### config.mk
export PLATFORM = ihp-sg13g2
export DESIGN_NAME = mac_acc_block
export DESIGN_NICKNAME = d
export VERILOG_FILES = /design/src/rtl/mac_acc_block_pkg.sv /design/src/rtl/mac_seg_adder.sv /design/src/rtl/mac_acc_block.sv
export SDC_FILE = /design/constraint.sdc
export NUM_CORES = 1
export LEC_CHECK = 0
export BUFFER_PORTS_ARGS = -buffer_cell sg13g2_buf_1
export CAP_MARGIN = 0
export CORE_ASPECT_RATIO = 1.5
export CORE_UTILIZATION = 30
export DETAILED_ROUTE_END_ITERATION = 10
export HOLD_SLACK_MARGIN = 0.06
export PLACE_DENSITY = 0.56
export SLEW_MARGIN = 25
export SYNTH_ARGS = -nofsm -noshare
export SYNTH_HDL_FRONTEND = slang
export SYNTH_HIERARCHICAL = 1
export SYNTH_SLANG_ARGS = --single-unit
export TNS_END_PERCENT = 10
### constraint.sdc
create_clock -name clk -period 3.9 [get_ports clk]
set_clock_uncertainty 0.15 [all_clocks]
set_input_delay 0.585 -clock clk [delete_from_list [all_inputs] [get_ports clk]]
set_output_delay 0.585 -clock clk [all_outputs]
set_load 0.1 [all_outputs]
### src/rtl/mac_acc_block_pkg.sv
// Shared constants and lane-configuration encoding for the MAC accumulate stage.
package mac_acc_block_pkg;

  localparam int MAC_CONF_WIDTH = 3;
  localparam int MAC_MIN_WIDTH  = 8;
  localparam int MAC_INT_WIDTH  = 5 * MAC_MIN_WIDTH;
  localparam int MAC_ACC_WIDTH  = 4 * MAC_INT_WIDTH;

  typedef enum logic [1:0] {
    MAC_SINGLE    = 2'b00,
    MAC_DUAL      = 2'b01,
    MAC_QUAD      = 2'b10,
    MAC_CFG_UNDEF = 2'b11
  } mac_cfg_e;

endpackage

### src/rtl/mac_seg_adder.sv
// 160-bit adder built from four 40-bit slices; carries between slices are
// killed at lane boundaries selected by cfg.
module mac_seg_adder
  import mac_acc_block_pkg::*;
(
  input  logic [MAC_ACC_WIDTH-1:0] a,
  input  logic [MAC_ACC_WIDTH-1:0] b,
  input  logic [1:0]               cfg,
  output logic [MAC_ACC_WIDTH-1:0] sum
);

  logic kill40, kill80, kill120;
  logic [MAC_INT_WIDTH:0]   s0, s1, s2;
  logic [MAC_INT_WIDTH-1:0] s3;

  // Undefined cfg behaves like SINGLE: every slice is isolated.
  assign kill80  = (cfg != MAC_QUAD);
  assign kill40  = (cfg != MAC_DUAL) && (cfg != MAC_QUAD);
  assign kill120 = kill40;

  assign s0 = {1'b0, a[39:0]}    + {1'b0, b[39:0]};
  assign s1 = {1'b0, a[79:40]}   + {1'b0, b[79:40]}   + {40'd0, s0[40] & ~kill40};
  assign s2 = {1'b0, a[119:80]}  + {1'b0, b[119:80]}  + {40'd0, s1[40] & ~kill80};
  assign s3 = a[159:120] + b[159:120] + {39'd0, s2[40] & ~kill120};

  assign sum = {s3, s2[39:0], s1[39:0], s0[39:0]};

endmodule

### src/rtl/mac_acc_block.sv
// Two-stage accumulate stage: recombine the four partial products into lanes,
// then add (or load) them into a segmented 160-bit accumulator.
module mac_acc_block
  import mac_acc_block_pkg::*;
(
  input  logic                      clk,
  input  logic                      rst,
  input  logic                      en,
  input  logic                      clr,
  input  logic [MAC_CONF_WIDTH-1:0] cfg,
  input  logic [MAC_INT_WIDTH-1:0]  C0,
  input  logic [MAC_INT_WIDTH-1:0]  C1,
  input  logic [MAC_INT_WIDTH-1:0]  C2,
  input  logic [MAC_INT_WIDTH-1:0]  C3,
  output logic [MAC_ACC_WIDTH-1:0]  acc_out,
  output logic                      valid_out,
  output logic [1:0]                cfg_out
);

  logic [MAC_ACC_WIDTH-1:0] p_comb, p1, acc_sum;
  logic [79:0]              dual_lo, dual_hi;
  logic [MAC_ACC_WIDTH-1:0] quad_sum;
  logic                     clr1, v1;
  logic [1:0]               cfg1;
  logic                     unused_cfg;

  assign unused_cfg = cfg[2];

  assign dual_lo  = {40'd0, C0} + {32'd0, C1, 8'd0};
  assign dual_hi  = {40'd0, C2} + {32'd0, C3, 8'd0};
  assign quad_sum = {120'd0, C0} + {112'd0, C1, 8'd0}
                  + {104'd0, C2, 16'd0} + {96'd0, C3, 24'd0};

  always_comb begin
    p_comb = '0;
    case (cfg[1:0])
      MAC_SINGLE: p_comb = {C3, C2, C1, C0};
      MAC_DUAL:   p_comb = {dual_hi, dual_lo};
      MAC_QUAD:   p_comb = quad_sum;
      default:    p_comb = '0;
    endcase
  end

  // Stage 1: capture the combined product; P holds through idle cycles.
  always_ff @(posedge clk) begin
    if (rst) begin
      p1   <= '0;
      clr1 <= 1'b0;
      cfg1 <= 2'b00;
      v1   <= 1'b0;
    end else begin
      v1 <= en;
      if (en) begin
        p1   <= p_comb;
        clr1 <= clr;
        cfg1 <= cfg[1:0];
      end
    end
  end

  // Lane boundaries follow the beat's own cfg, not a latched mode.
  mac_seg_adder u_seg_adder (
    .a   (acc_out),
    .b   (p1),
    .cfg (cfg1),
    .sum (acc_sum)
  );

  always_ff @(posedge clk) begin
    if (rst) begin
      acc_out   <= '0;
      valid_out <= 1'b0;
      cfg_out   <= 2'b00;
    end else begin
      valid_out <= v1;
      if (v1) begin
        acc_out <= clr1 ? p1 : acc_sum;
        cfg_out <= cfg1;
      end
    end
  end

endmodule

Yosys cells after proc, flatten, opt, wreduce, memory -nomap -nowiden. Index checks and enable logic that the tools add are counted. Widths: inputs -> output; s select.

Mux-type cells: 2. Add/subtract/negate cells: 12. Reduce and logical (&&, ||, !) cells: 2. Multiply operators: 0. Shifts and indexed selects: 0. Equal/unequal tests: 4. Div/mod/pow operators: 0. Order comparisons: 0. Bitwise logic cells: 5.

Operators with widths (count): $pmux 160 s3 (1); $mux 160 (1); $add 40x48->49 (3); $add 40x40->41 (3); $add 41x1->41 (2); $add 57x64->65 (1); $add 49x56->57 (1); $add 40x1->40 (1); $add 40x40->40 (1); $and 1x1->1 (3); $eq 2x1->1 const B (1); $eq 2x2->1 const B (1); $logic_not 2->1 (1); $ne 2x1->1 const B (1); $ne 2x2->1 const B (1); $not 1->1 (2); $logic_and 1x1->1 (1).

Bits in writable memories: 0. Memory bits (read-only): 0. Logic and storage cells: 32. Memories: 0. Latch bits: 0. Register bits after elaboration: 327.

Logic depth before layout (Yosys ltp). Gate-level depths: netlist (run 1).

Depth after elaboration: 10. Gate-level depth with buffers: 30. Gate-level depth less buffers: 24.

By module. The synthesis (run 1) kept the hierarchy.

Modules (own cells, without submodules): mac_acc_block (cells an instance 3558, times used 1, area each 46411.2 sq um); mac_seg_adder (cells an instance 1630, times used 1, area each 16170.7 sq um).

Worst setup path before layout (run 1). Ideal clock, no wire load.

Path kind: reg2reg. From: register acc_out[1]. To: register acc_out[158]. Path buffers: 6. Arrival: 3.711 ns. Data required time: 3.627 ns. Period minus slack after synthesis: 3.984 ns. Stages on the path, launching flop included: 31. Slack: -0.084 ns. Cells stage by stage: dfrbpq_1 a22oi_1 or2_1 buf_1 a221oi_1 or2_1 buf_2 and3_2 o21ai_1 a21oi_2 a21o_1 buf_4 a221oi_1 o21ai_1 buf_4 a21oi_2 a221oi_1 a21o_1 buf_8 o21ai_1 buf_4 o21ai_1 a221oi_1 o21ai_1 a221oi_1 o21ai_1 xnor2_1 nand2b_1 nand3_1 o21ai_1 nor2_1.

Word-level cells in the longest chain between the ends: 8.

Ends and longest elaborated chain: start, declared (line mac_acc_block.sv:15) `output logic [MAC_ACC_WIDTH-1:0] acc_out,`; start signal, assigned (line mac_acc_block.sv:77) `acc_out <= clr1 ? p1 : acc_sum;`; $add 40x40->41 (line mac_seg_adder.sv:21) `assign s0 = {1'b0, a[39:0]} + {1'b0, b[39:0]};`; $and 1x1->1 (line mac_seg_adder.sv:22) `assign s1 = {1'b0, a[79:40]} + {1'b0, b[79:40]} + {40'd0, s0[40] & ~kill40};`; $add 41x1->41 (line mac_seg_adder.sv:22); $and 1x1->1 (line mac_seg_adder.sv:23) `assign s2 = {1'b0, a[119:80]} + {1'b0, b[119:80]} + {40'd0, s1[40] & ~kill80};`; $add 41x1->41 (line mac_seg_adder.sv:23); $and 1x1->1 (line mac_seg_adder.sv:24) `assign s3 = a[159:120] + b[159:120] + {39'd0, s2[40] & ~kill120};`; $add 40x1->40 (line mac_seg_adder.sv:24); via acc_sum[158] (line mac_acc_block.sv:20) `logic [MAC_ACC_WIDTH-1:0] p_comb, p1, acc_sum;`; $mux 160 (line mac_acc_block.sv:77).

The timed path passes the listed nets, and every way through them passes these cells. A chain may end at the register's enable or synchronous reset.

Worst setup path after layout (run 1).
From: register p1[10]. To: register acc_out[115].

Word-level cells in the longest chain between the ends: 6.

Ends and longest elaborated chain: start, declared (line mac_acc_block.sv:20); start signal, assigned (line mac_acc_block.sv:54) `p1 <= p_comb;`; $add 40x40->41 (line mac_seg_adder.sv:21); $and 1x1->1 (line mac_seg_adder.sv:22); $add 41x1->41 (line mac_seg_adder.sv:22); $and 1x1->1 (line mac_seg_adder.sv:23); $add 41x1->41 (line mac_seg_adder.sv:23); via acc_sum[115] (line mac_acc_block.sv:20); $mux 160 (line mac_acc_block.sv:77).

The timed path passes the listed nets, and every way through them passes these cells.

==> results of run 1 <==
stage by stage:
step | TNS [ps] | worst slack, ps | std cells
finish | -2260 | -235 | 5979
global route | -12290 | -582 | 5979
global placement | -2020 | -284 | 5808
CTS | -1240 | -134 | 5972
floorplan | 0 | 4.64 | 5514
detailed placement | -3160 | -346 | 5808
final timing paths:
path / end / start / slack, ps
setup / recovery: acc_out[115] / p1[10] / -230
hold / removal: cfg_out[1] / cfg_out[1] / 150
setup reg to reg: acc_out[115] / p1[10] / -230
hold reg to reg: cfg_out[1] / cfg_out[1] / 150
power groups by stage:
| stage | clock, W | combinational (W) | sequential, W |
|---|---|---|---|
| final | 0.00335 | 0.00325 | 0.00499 |
| after global routing | 0.00352 | 0.00354 | 0.00501 |
| after global placement | 0 | 0.00312 | 0.00502 |
| after detailed placement | 0 | 0.00315 | 0.00502 |
| after floorplan | 0 | 0.00208 | 0.00529 |
| after CTS | 0.00338 | 0.00320 | 0.00499 |
cell usage after synthesis (45+ instances only):
master           instances  area share (%)
sg13g2_o21ai_1         553             8.0
sg13g2_buf_1           532             6.2
sg13g2_nor2_1          525             6.1
sg13g2_nand2_1         513             5.9
sg13g2_xnor2_1         378             8.8
sg13g2_a21oi_1         328             4.8
sg13g2_dfrbpq_1        327              26
sg13g2_nand3_1         269             3.9
sg13g2_xor2_1          243             5.6
sg13g2_nand2b_1        217             3.1
sg13g2_inv_1           207             1.8
sg13g2_a22oi_1         155             2.7
sg13g2_a221oi_1        121             2.8
sg13g2_a21o_1          120             2.4
sg13g2_and2_1          116             1.7
sg13g2_or2_1            95             1.4
sg13g2_nor3_1           84             1.2
sg13g2_buf_2            72             1.0
sg13g2_nand4_1          59             1.0
sg13g2_nor4_1           45            0.78
routing by layer:
metal   wire (µm)  GRT usage [%]  vias up  share of wire [%]
Metal5        405              0        -               0.21
Metal4      13500          0.973       49                7.1
Metal3      80200           15.1     1399                 42
Metal2      97100           24.7    17100                 51
Metal1          -              -    18900                  -
placed cells by master (no fill, tap or decap), types with 3 or more instances in the layout:
cell type / instances
sg13g2_dfrbpq_2: 8
sg13g2_dfrbpq_1: 319
sg13g2_o21ai_1: 553
sg13g2_a21oi_2: 18
sg13g2_nand2_1: 509
sg13g2_or2_1: 95
sg13g2_a221oi_1: 121
sg13g2_nor4_1: 43
sg13g2_nor4_2: 3
sg13g2_buf_4: 7
sg13g2_and2_1: 116
sg13g2_or4_1: 12
sg13g2_tiehi: 327
sg13g2_buf_1: 995
sg13g2_a21oi_1: 321
sg13g2_nor2b_1: 41
sg13g2_nand3b_1: 17
sg13g2_nor3_1: 83
sg13g2_a21o_1: 119
sg13g2_nand3_1: 269
sg13g2_buf_8: 4
sg13g2_inv_1: 208
sg13g2_a22oi_1: 155
sg13g2_xnor2_1: 378
sg13g2_and3_1: 44
sg13g2_or3_1: 17
sg13g2_xor2_1: 243
sg13g2_nor3_2: 3
sg13g2_buf_2: 47
sg13g2_mux2_1: 23
sg13g2_nand4_1: 59
sg13g2_nor2_2: 5
sg13g2_buf_16: 57
sg13g2_nand2b_1: 217
sg13g2_and4_1: 11
sg13g2_nor2_1: 523
sg13g2_nand2_2: 5
what timing repair did:
action / 4_1_cts / 5_1_grt
hold buffers: 0 / 0
setup buffers: 106 / 7
endpoints found under the setup margin: 23 / 47
endpoints found under the hold margin: 0 / 0
gates resized for setup: 9 / 32
pin swaps: 30 / 27
logic make-up (layout without fill, tap and decap cells):
family / after synthesis / after routing / synth area share [%]
AO/OA/AOI/OAI: 1288 / 1288 / 21.0
flip-flops: 327 / 327 / 25.6
other: 1 / 328 / 0.0116
multiplexers: 23 / 23 / 0.667
buffers and inverters: 854 / 1318 / 10.3
XOR/XNOR: 621 / 621 / 14.4
AND/OR/NAND/NOR: 2074 / 2074 / 28.1
tightest hold or removal path: stages (launching register included):
cell and delay (ps):
sg13g2_dfrbpq_1 170, sg13g2_nand2b_1 40, sg13g2_a21oi_1 60
flip-flops by register name (all words and copies together) (netlist names):
signal and cells:
clr1 1, v1 1, cfg_out 2, p1 160, acc_out 160, cfg1 2, valid_out 1
layout make-up:
| type | instances | area (µm²) |
|---|---|---|
| antenna | 1 | 5.44 |
| clock buffer | 57 | 2590 |
| clock inverter | 1 | 5.44 |
| fill | 14200 | 137000 |
| inverter | 207 | 1130 |
| multi-input combinational | 4006 | 40200 |
| sequential | 327 | 16000 |
| tie | 327 | 2370 |
| timing repair buffer | 1053 | 7840 |
==> summary.md, run 1 <==
| Metric | Value |
|---|---|
| Pwr Density | `165 nW/µm²` |
| Final layout net count | `6,139` |
| Required time reported for the critical path endpoint | `3940 ps` |
| Setup Crit Path Kind | `flop to flop` |
| HP Class | `flop to flop` |
| Failing checks | `setup timing` |
| Die Height | `594 µm` |
| Area Growth Syn to Fin | `12.1%` |
| Category of cells accounting for the largest share of critical-path delay | `compound AO/OA/AOI/OAI gates` |
| Internal | `0.00804 W` |
| CTS tree | `done` |
| HPWL after DPL | `160 mm` |
| Critical-path top delay cell | `sg13g2_nand4_1` |
| Warning count from the yosys run | `4` |
| Kind of start point of the critical path | `flop` |
| Fraction of final layout cells with drive strength greater than 1 | `2.68%` |
| Dpl cell area | `66,600 µm²` |
| Total core area | `207,000 µm²` |
| Power share of the clock group | `28.9%` |
| Clk slew on worst S/H paths | `30 ps` |
| Overall fraction of global-route tracks in use | `9.97%` |
| Total of flip-flops plus latches after synthesis | `327` |
| Row cnt | `147` |
| Maximum achievable frequency | `0.242 GHz` |
| Sequential cell area fraction in the yosys report | `25.6%` |
| Sum of buffers and inverters on the critical path | `17` |
| Number of vias in the routed layout | `37,400` |
| Hold Path Depth | `2` |
| Final Max Slew Viols | `0` |
| Wire length of the first global-routing pass | `273 mm` |
| Result of the run | `complete, but fails checks` |
| Average instance area after synthesis | `12.1 µm²` |
| Peak supply drop | `0.00464 V` |
| Cell chosen for the clock root | `sg13g2_buf_16` |
| Proportion of total power due to net switching | `30.5%` |
| Total die area | `242,000 µm²` |
| Actual slew at the worst max-slew pin | `745 ps` |
| Number of tap cells added at floorplan | `0` |
| Net load switching power | `0.00353 W` |
| Final Power | `0.0116 W` |
| Largest fanout on the critical path | `5` |
| H-tree Lvls | `3` |
| Final hold violation count | `0` |
| Worst Reg2Reg Path Length in Cells | `36` |
| Final antenna-violating net count | `0` |
| Port-buffer cells | `328` |
| Starting Density | `30.2%` |
| Gate Count Post-Synth | `5,188` |
| CTS Sinks | `327` |
| Remaining DRCs | `0` |
| Max-fanout violation count | `0` |
| Final hold slack | `155 ps` |
| Unrepaired setup endpoints after global routing | `yes` |
| Maximum buffer depth of the clock tree | `3` |
| Most used cell along the critical path | `sg13g2_buf_1` |
| Initial antenna violation count | `19` |
| Horizontal extent of the die | `408 µm` |
| Num CTS Buffers | `50` |
| Total wire length | `191 mm` |
| Maximum number of pins on one net before global-route repair | `9` |
| Worst slew margin | `70.3%` |
| Total leakage power | `8720 nW` |
| Post-route fraction of the period consumed by the critical path | `106%` |
| Overflow left after global routing | `0` |
| Util after Layout | `33.9%` |
| Depth of the critical timing path with buffers and inverters included | `36` |
| Min Tclk post-route | `4130 ps` |
| Maximum capacitance violations | `0` |
| Combinational group share of total power | `28.1%` |
| Post-layout instance area | `70,200 µm²` |
| Clock latency of the later-clocked register in the worst-skew pair | `320 ps` |
| Final-report setup violation count | `15` |
| Worst endpoint data arrival time | `4170 ps` |
| Most used flip-flop cell after synthesis | `sg13g2_dfrbpq_1` |
| Detailed-route vias per instance | `6.25` |
| Delay contributed by the slowest stage of the critical path | `220 ps` |
| Setup crit end kind | `flop` |
| Via count of the first global-routing pass | `35,000` |
| GP Congestion | `0.537` |
| Unique masters post-synth | `38` |
| Total standard cell area after synthesis | `62,600 µm²` |
| DRT iter0 DRCs | `2,818` |
| TritonRoute pass-1 iters | `5` |
| Sequential share of power | `43.0%` |
| Number of top-level design ports | `330` |
| Worst path setup slack after routing | `-235 ps` |
| Routed WL per cell | `32.0 µm` |
(Power assumes the default switching activity.)
==> run 2: changes to the inputs <==
--- a/config.mk
+++ b/config.mk
@@ -7,11 +7,11 @@
 export LEC_CHECK = 0
 export BUFFER_PORTS_ARGS = -buffer_cell sg13g2_buf_1
 export CAP_MARGIN = 0
-export CORE_ASPECT_RATIO = 1.5
 export CORE_UTILIZATION = 30
 export DETAILED_ROUTE_END_ITERATION = 10
 export HOLD_SLACK_MARGIN = 0.06
 export PLACE_DENSITY = 0.56
+export SETUP_SLACK_MARGIN = 0.4
 export SLEW_MARGIN = 25
 export SYNTH_ARGS = -nofsm -noshare
 export SYNTH_HDL_FRONTEND = slang
==> run 2 against run 1 <==
Net effect:
- the flow still finishes with violations (setup timing)
- register-to-register slack better by 90 ps
- die area shrank 0.27%
- utilization up 0.056 points
- largest power group unchanged
- highest routed layer unchanged
==> summary.md, run 2 (synthesized netlist as in run 1, its figures left out) <==
| Metric | Value |
|---|---|
| Min Tclk post-route | `4050 ps (-86.0 ps)` |
| Required time reported for the critical path endpoint | `3920 ps (-20 ps)` |
| Most used cell along the critical path | `sg13g2_o21ai_1` |
| Worst path setup slack after routing | `-149 ps (+86.0 ps)` |
| Largest fanout on the critical path | `5 (unchanged)` |
| Delay contributed by the slowest stage of the critical path | `240 ps (+20 ps)` |
| Die Height | `492 µm (-17%)` |
| Post-layout instance area | `70,300 µm² (+0.21%)` |
| Dpl cell area | `67,000 µm² (+0.54%)` |
| Peak supply drop | `0.0149 V (+220%)` |
| Pwr Density | `165 nW/µm² (-0.31%)` |
| Unrepaired setup endpoints after global routing | `yes` |
| Startpoint of the worst-slack reg-to-reg timing path | `p1[20]` |
| Worst min-delay path startpoint | `cfg_out[1]` |
| Num CTS Buffers | `50 (unchanged)` |
| Maximum capacitance violations | `0 (unchanged)` |
| Commonest non-fill, non-tap cells in the layout | `924 x sg13g2_buf_1, 553 x sg13g2_o21ai_1, 510 x sg13g2_nor2_1, 510 x sg13g2_nand2_1, 378 x sg13g2_xnor2_1` |
| TritonRoute pass-1 iters | `5 (unchanged)` |
| Total die area | `242,000 µm² (-0.27%)` |
| H-tree Lvls | `3 (unchanged)` |
| Result of the run | `complete, but fails checks` |
| Worst endpoint data arrival time | `4070 ps (-100 ps)` |
| Clock latency of the later-clocked register in the worst-skew pair | `320 ps (about the same)` |
| CTS tree | `done` |
| Initial antenna violation count | `8 (-11)` |
| Starting Density | `30.2% (about the same)` |
| Final layout net count | `6,097 (-0.68%)` |
| Maximum buffer depth of the clock tree | `3 (unchanged)` |
| HPWL after DPL | `155 mm (-3.3%)` |
| HP Class | `flop to flop` |
| Port-buffer cells | `328 (unchanged)` |
| Setup Crit Path Kind | `flop to flop` |
| Number of top-level design ports | `330 (unchanged)` |
| Maximum number of pins on one net before global-route repair | `9 (unchanged)` |
| DR WL Metal4 | `7.74 mm (-43%)` |
| Overall fraction of global-route tracks in use | `9.48% (-0.48 points)` |
| Number of tap cells added at floorplan | `0 (unchanged)` |
| Critical-path top delay cell | `sg13g2_a221oi_1` |
| Clk slew on worst S/H paths | `20 ps (about the same)` |
| Worst slew margin | `71.7% (+1.4 points)` |
| GP Congestion | `0.527 (-1.9%)` |
| Setup crit end kind | `flop` |
| DRT iter0 DRCs | `2,182 (-23%)` |
| Metal2 wire length | `91.5 mm (-5.8%)` |
| Cell chosen for the clock root | `sg13g2_buf_16` |
| Setup TNS | `-1110 ps (+1150 ps)` |
| Max-fanout violation count | `0 (unchanged)` |
| Total wire length | `184 mm (-4.0%)` |
| Via count of the first global-routing pass | `35,100 (+0.17%)` |
| Startpoint of the worst setup timing path | `p1[20]` |
| Remaining DRCs | `0 (unchanged)` |
| Detailed-route vias per instance | `6.15 (-1.7%)` |
| Area Growth Syn to Fin | `12.4%` |
| Number of vias in the routed layout | `36,500 (-2.4%)` |
| Total core area | `207,000 µm² (about the same)` |
| Final Max Slew Viols | `0 (unchanged)` |
| Final-report setup violation count | `10 (-5)` |
| Horizontal extent of the die | `492 µm (+21%)` |
| Fraction of final layout cells with drive strength greater than 1 | `4.45% (+1.8 points)` |
| Most common cell after layout, fill and taps aside | `sg13g2_buf_1` |
| Row cnt | `120 (-18%)` |
| Top routing layer in use | `Metal5` |
| Final Power | `0.0116 W (-0.11%)` |
| Util after Layout | `34.0% (+0.056 points)` |
| Final hold violation count | `0 (unchanged)` |
| Overflow left after global routing | `0 (unchanged)` |
| Leading registers by flop count | `acc_out (160), p1 (160)` |
| CTS Sinks | `327 (unchanged)` |
| Failing checks | `setup timing` |
| Final antenna-violating net count | `0 (unchanged)` |
| Total leakage power | `8740 nW (+0.23%)` |
| Wire length on Metal3 | `84.1 mm (+4.9%)` |
| Post-route fraction of the period consumed by the critical path | `104% (-2.2 points)` |
| Wire length of the first global-routing pass | `263 mm (-3.6%)` |
| Maximum achievable frequency | `0.247 GHz (+2.1%)` |
| Kind of start point of the critical path | `flop` |
| Routed WL per cell | `30.9 µm (-3.3%)` |
| Actual slew at the worst max-slew pin | `710 ps (-35.2 ps)` |
run 2: changes by cell type in the layout (fill, tap and decap cells not counted), sizes merged:
cell | previous run | this run
buf | 1110 | 1068
run 2: final timing paths:
kind             endpoint  cells past startpoint  slack (ps)
min            cfg_out[1]                      2         150
min reg2reg    cfg_out[1]                      2         150
max          acc_out[150]                     30        -150
max reg2reg  acc_out[150]                     30        -150
run 2: where the power goes:
group | total [W] | internal, W | switching, W
combinational | 0.00324 | 0.00114 | 0.00210
clock | 0.00334 | 0.00213 | 0.00121
sequential | 0.00499 | 0.00480 | 0.000188
total | 0.0116 | 0.00807 | 0.00350
run 2: cell type report:
cell class / instances / area [µm²]
Antenna cell: 1 / 5.44
Clock buffer: 57 / 2590
Clock inverter: 1 / 5.44
Fill cell: 14100 / 137000
Inverter: 207 / 1130
Multi-Input combinational cell: 4006 / 40500
Sequential cell: 327 / 16100
Tie cell: 327 / 2370
Timing Repair Buffer: 1011 / 7670
run 2: layer usage:
layer | track usage [%] | up-vias
Metal5 | 0.0741 | -
Metal4 | 0.191 | 26
Metal3 | 15.8 | 986
Metal2 | 22.5 | 16800
Metal1 | - | 18700
run 2: critical path, delay by kind of cell, from the launching register on:
family	cells	cell delay, ps
AO/OA/AOI/OAI	16	2090
buffers and inverters	6	700
AND/OR/NAND/NOR	6	540
XOR/XNOR	2	250
flip-flops	1	200
run 2: stage by stage:
stage | setup slack [ps] | std cells | hold WS [ps]
6_report | -149 | 5937 | 152
5_1_grt | -639 | 5937 | 173
4_1_cts | -131 | 5924 | 156
3_5_place_dp | -283 | 5835 | 148
3_3_place_gp | -263 | 5835 | 143
2_1_floorplan | 148 | 5514 | 120
run 2: repair_timing:
action / 4_1_cts / 5_1_grt
resized for setup: 41 / 68
setup endpoints to repair: 57 / 104
setup buffers: 31 / 12
hold buffers: 0 / 0
pin swaps: 97 / 110
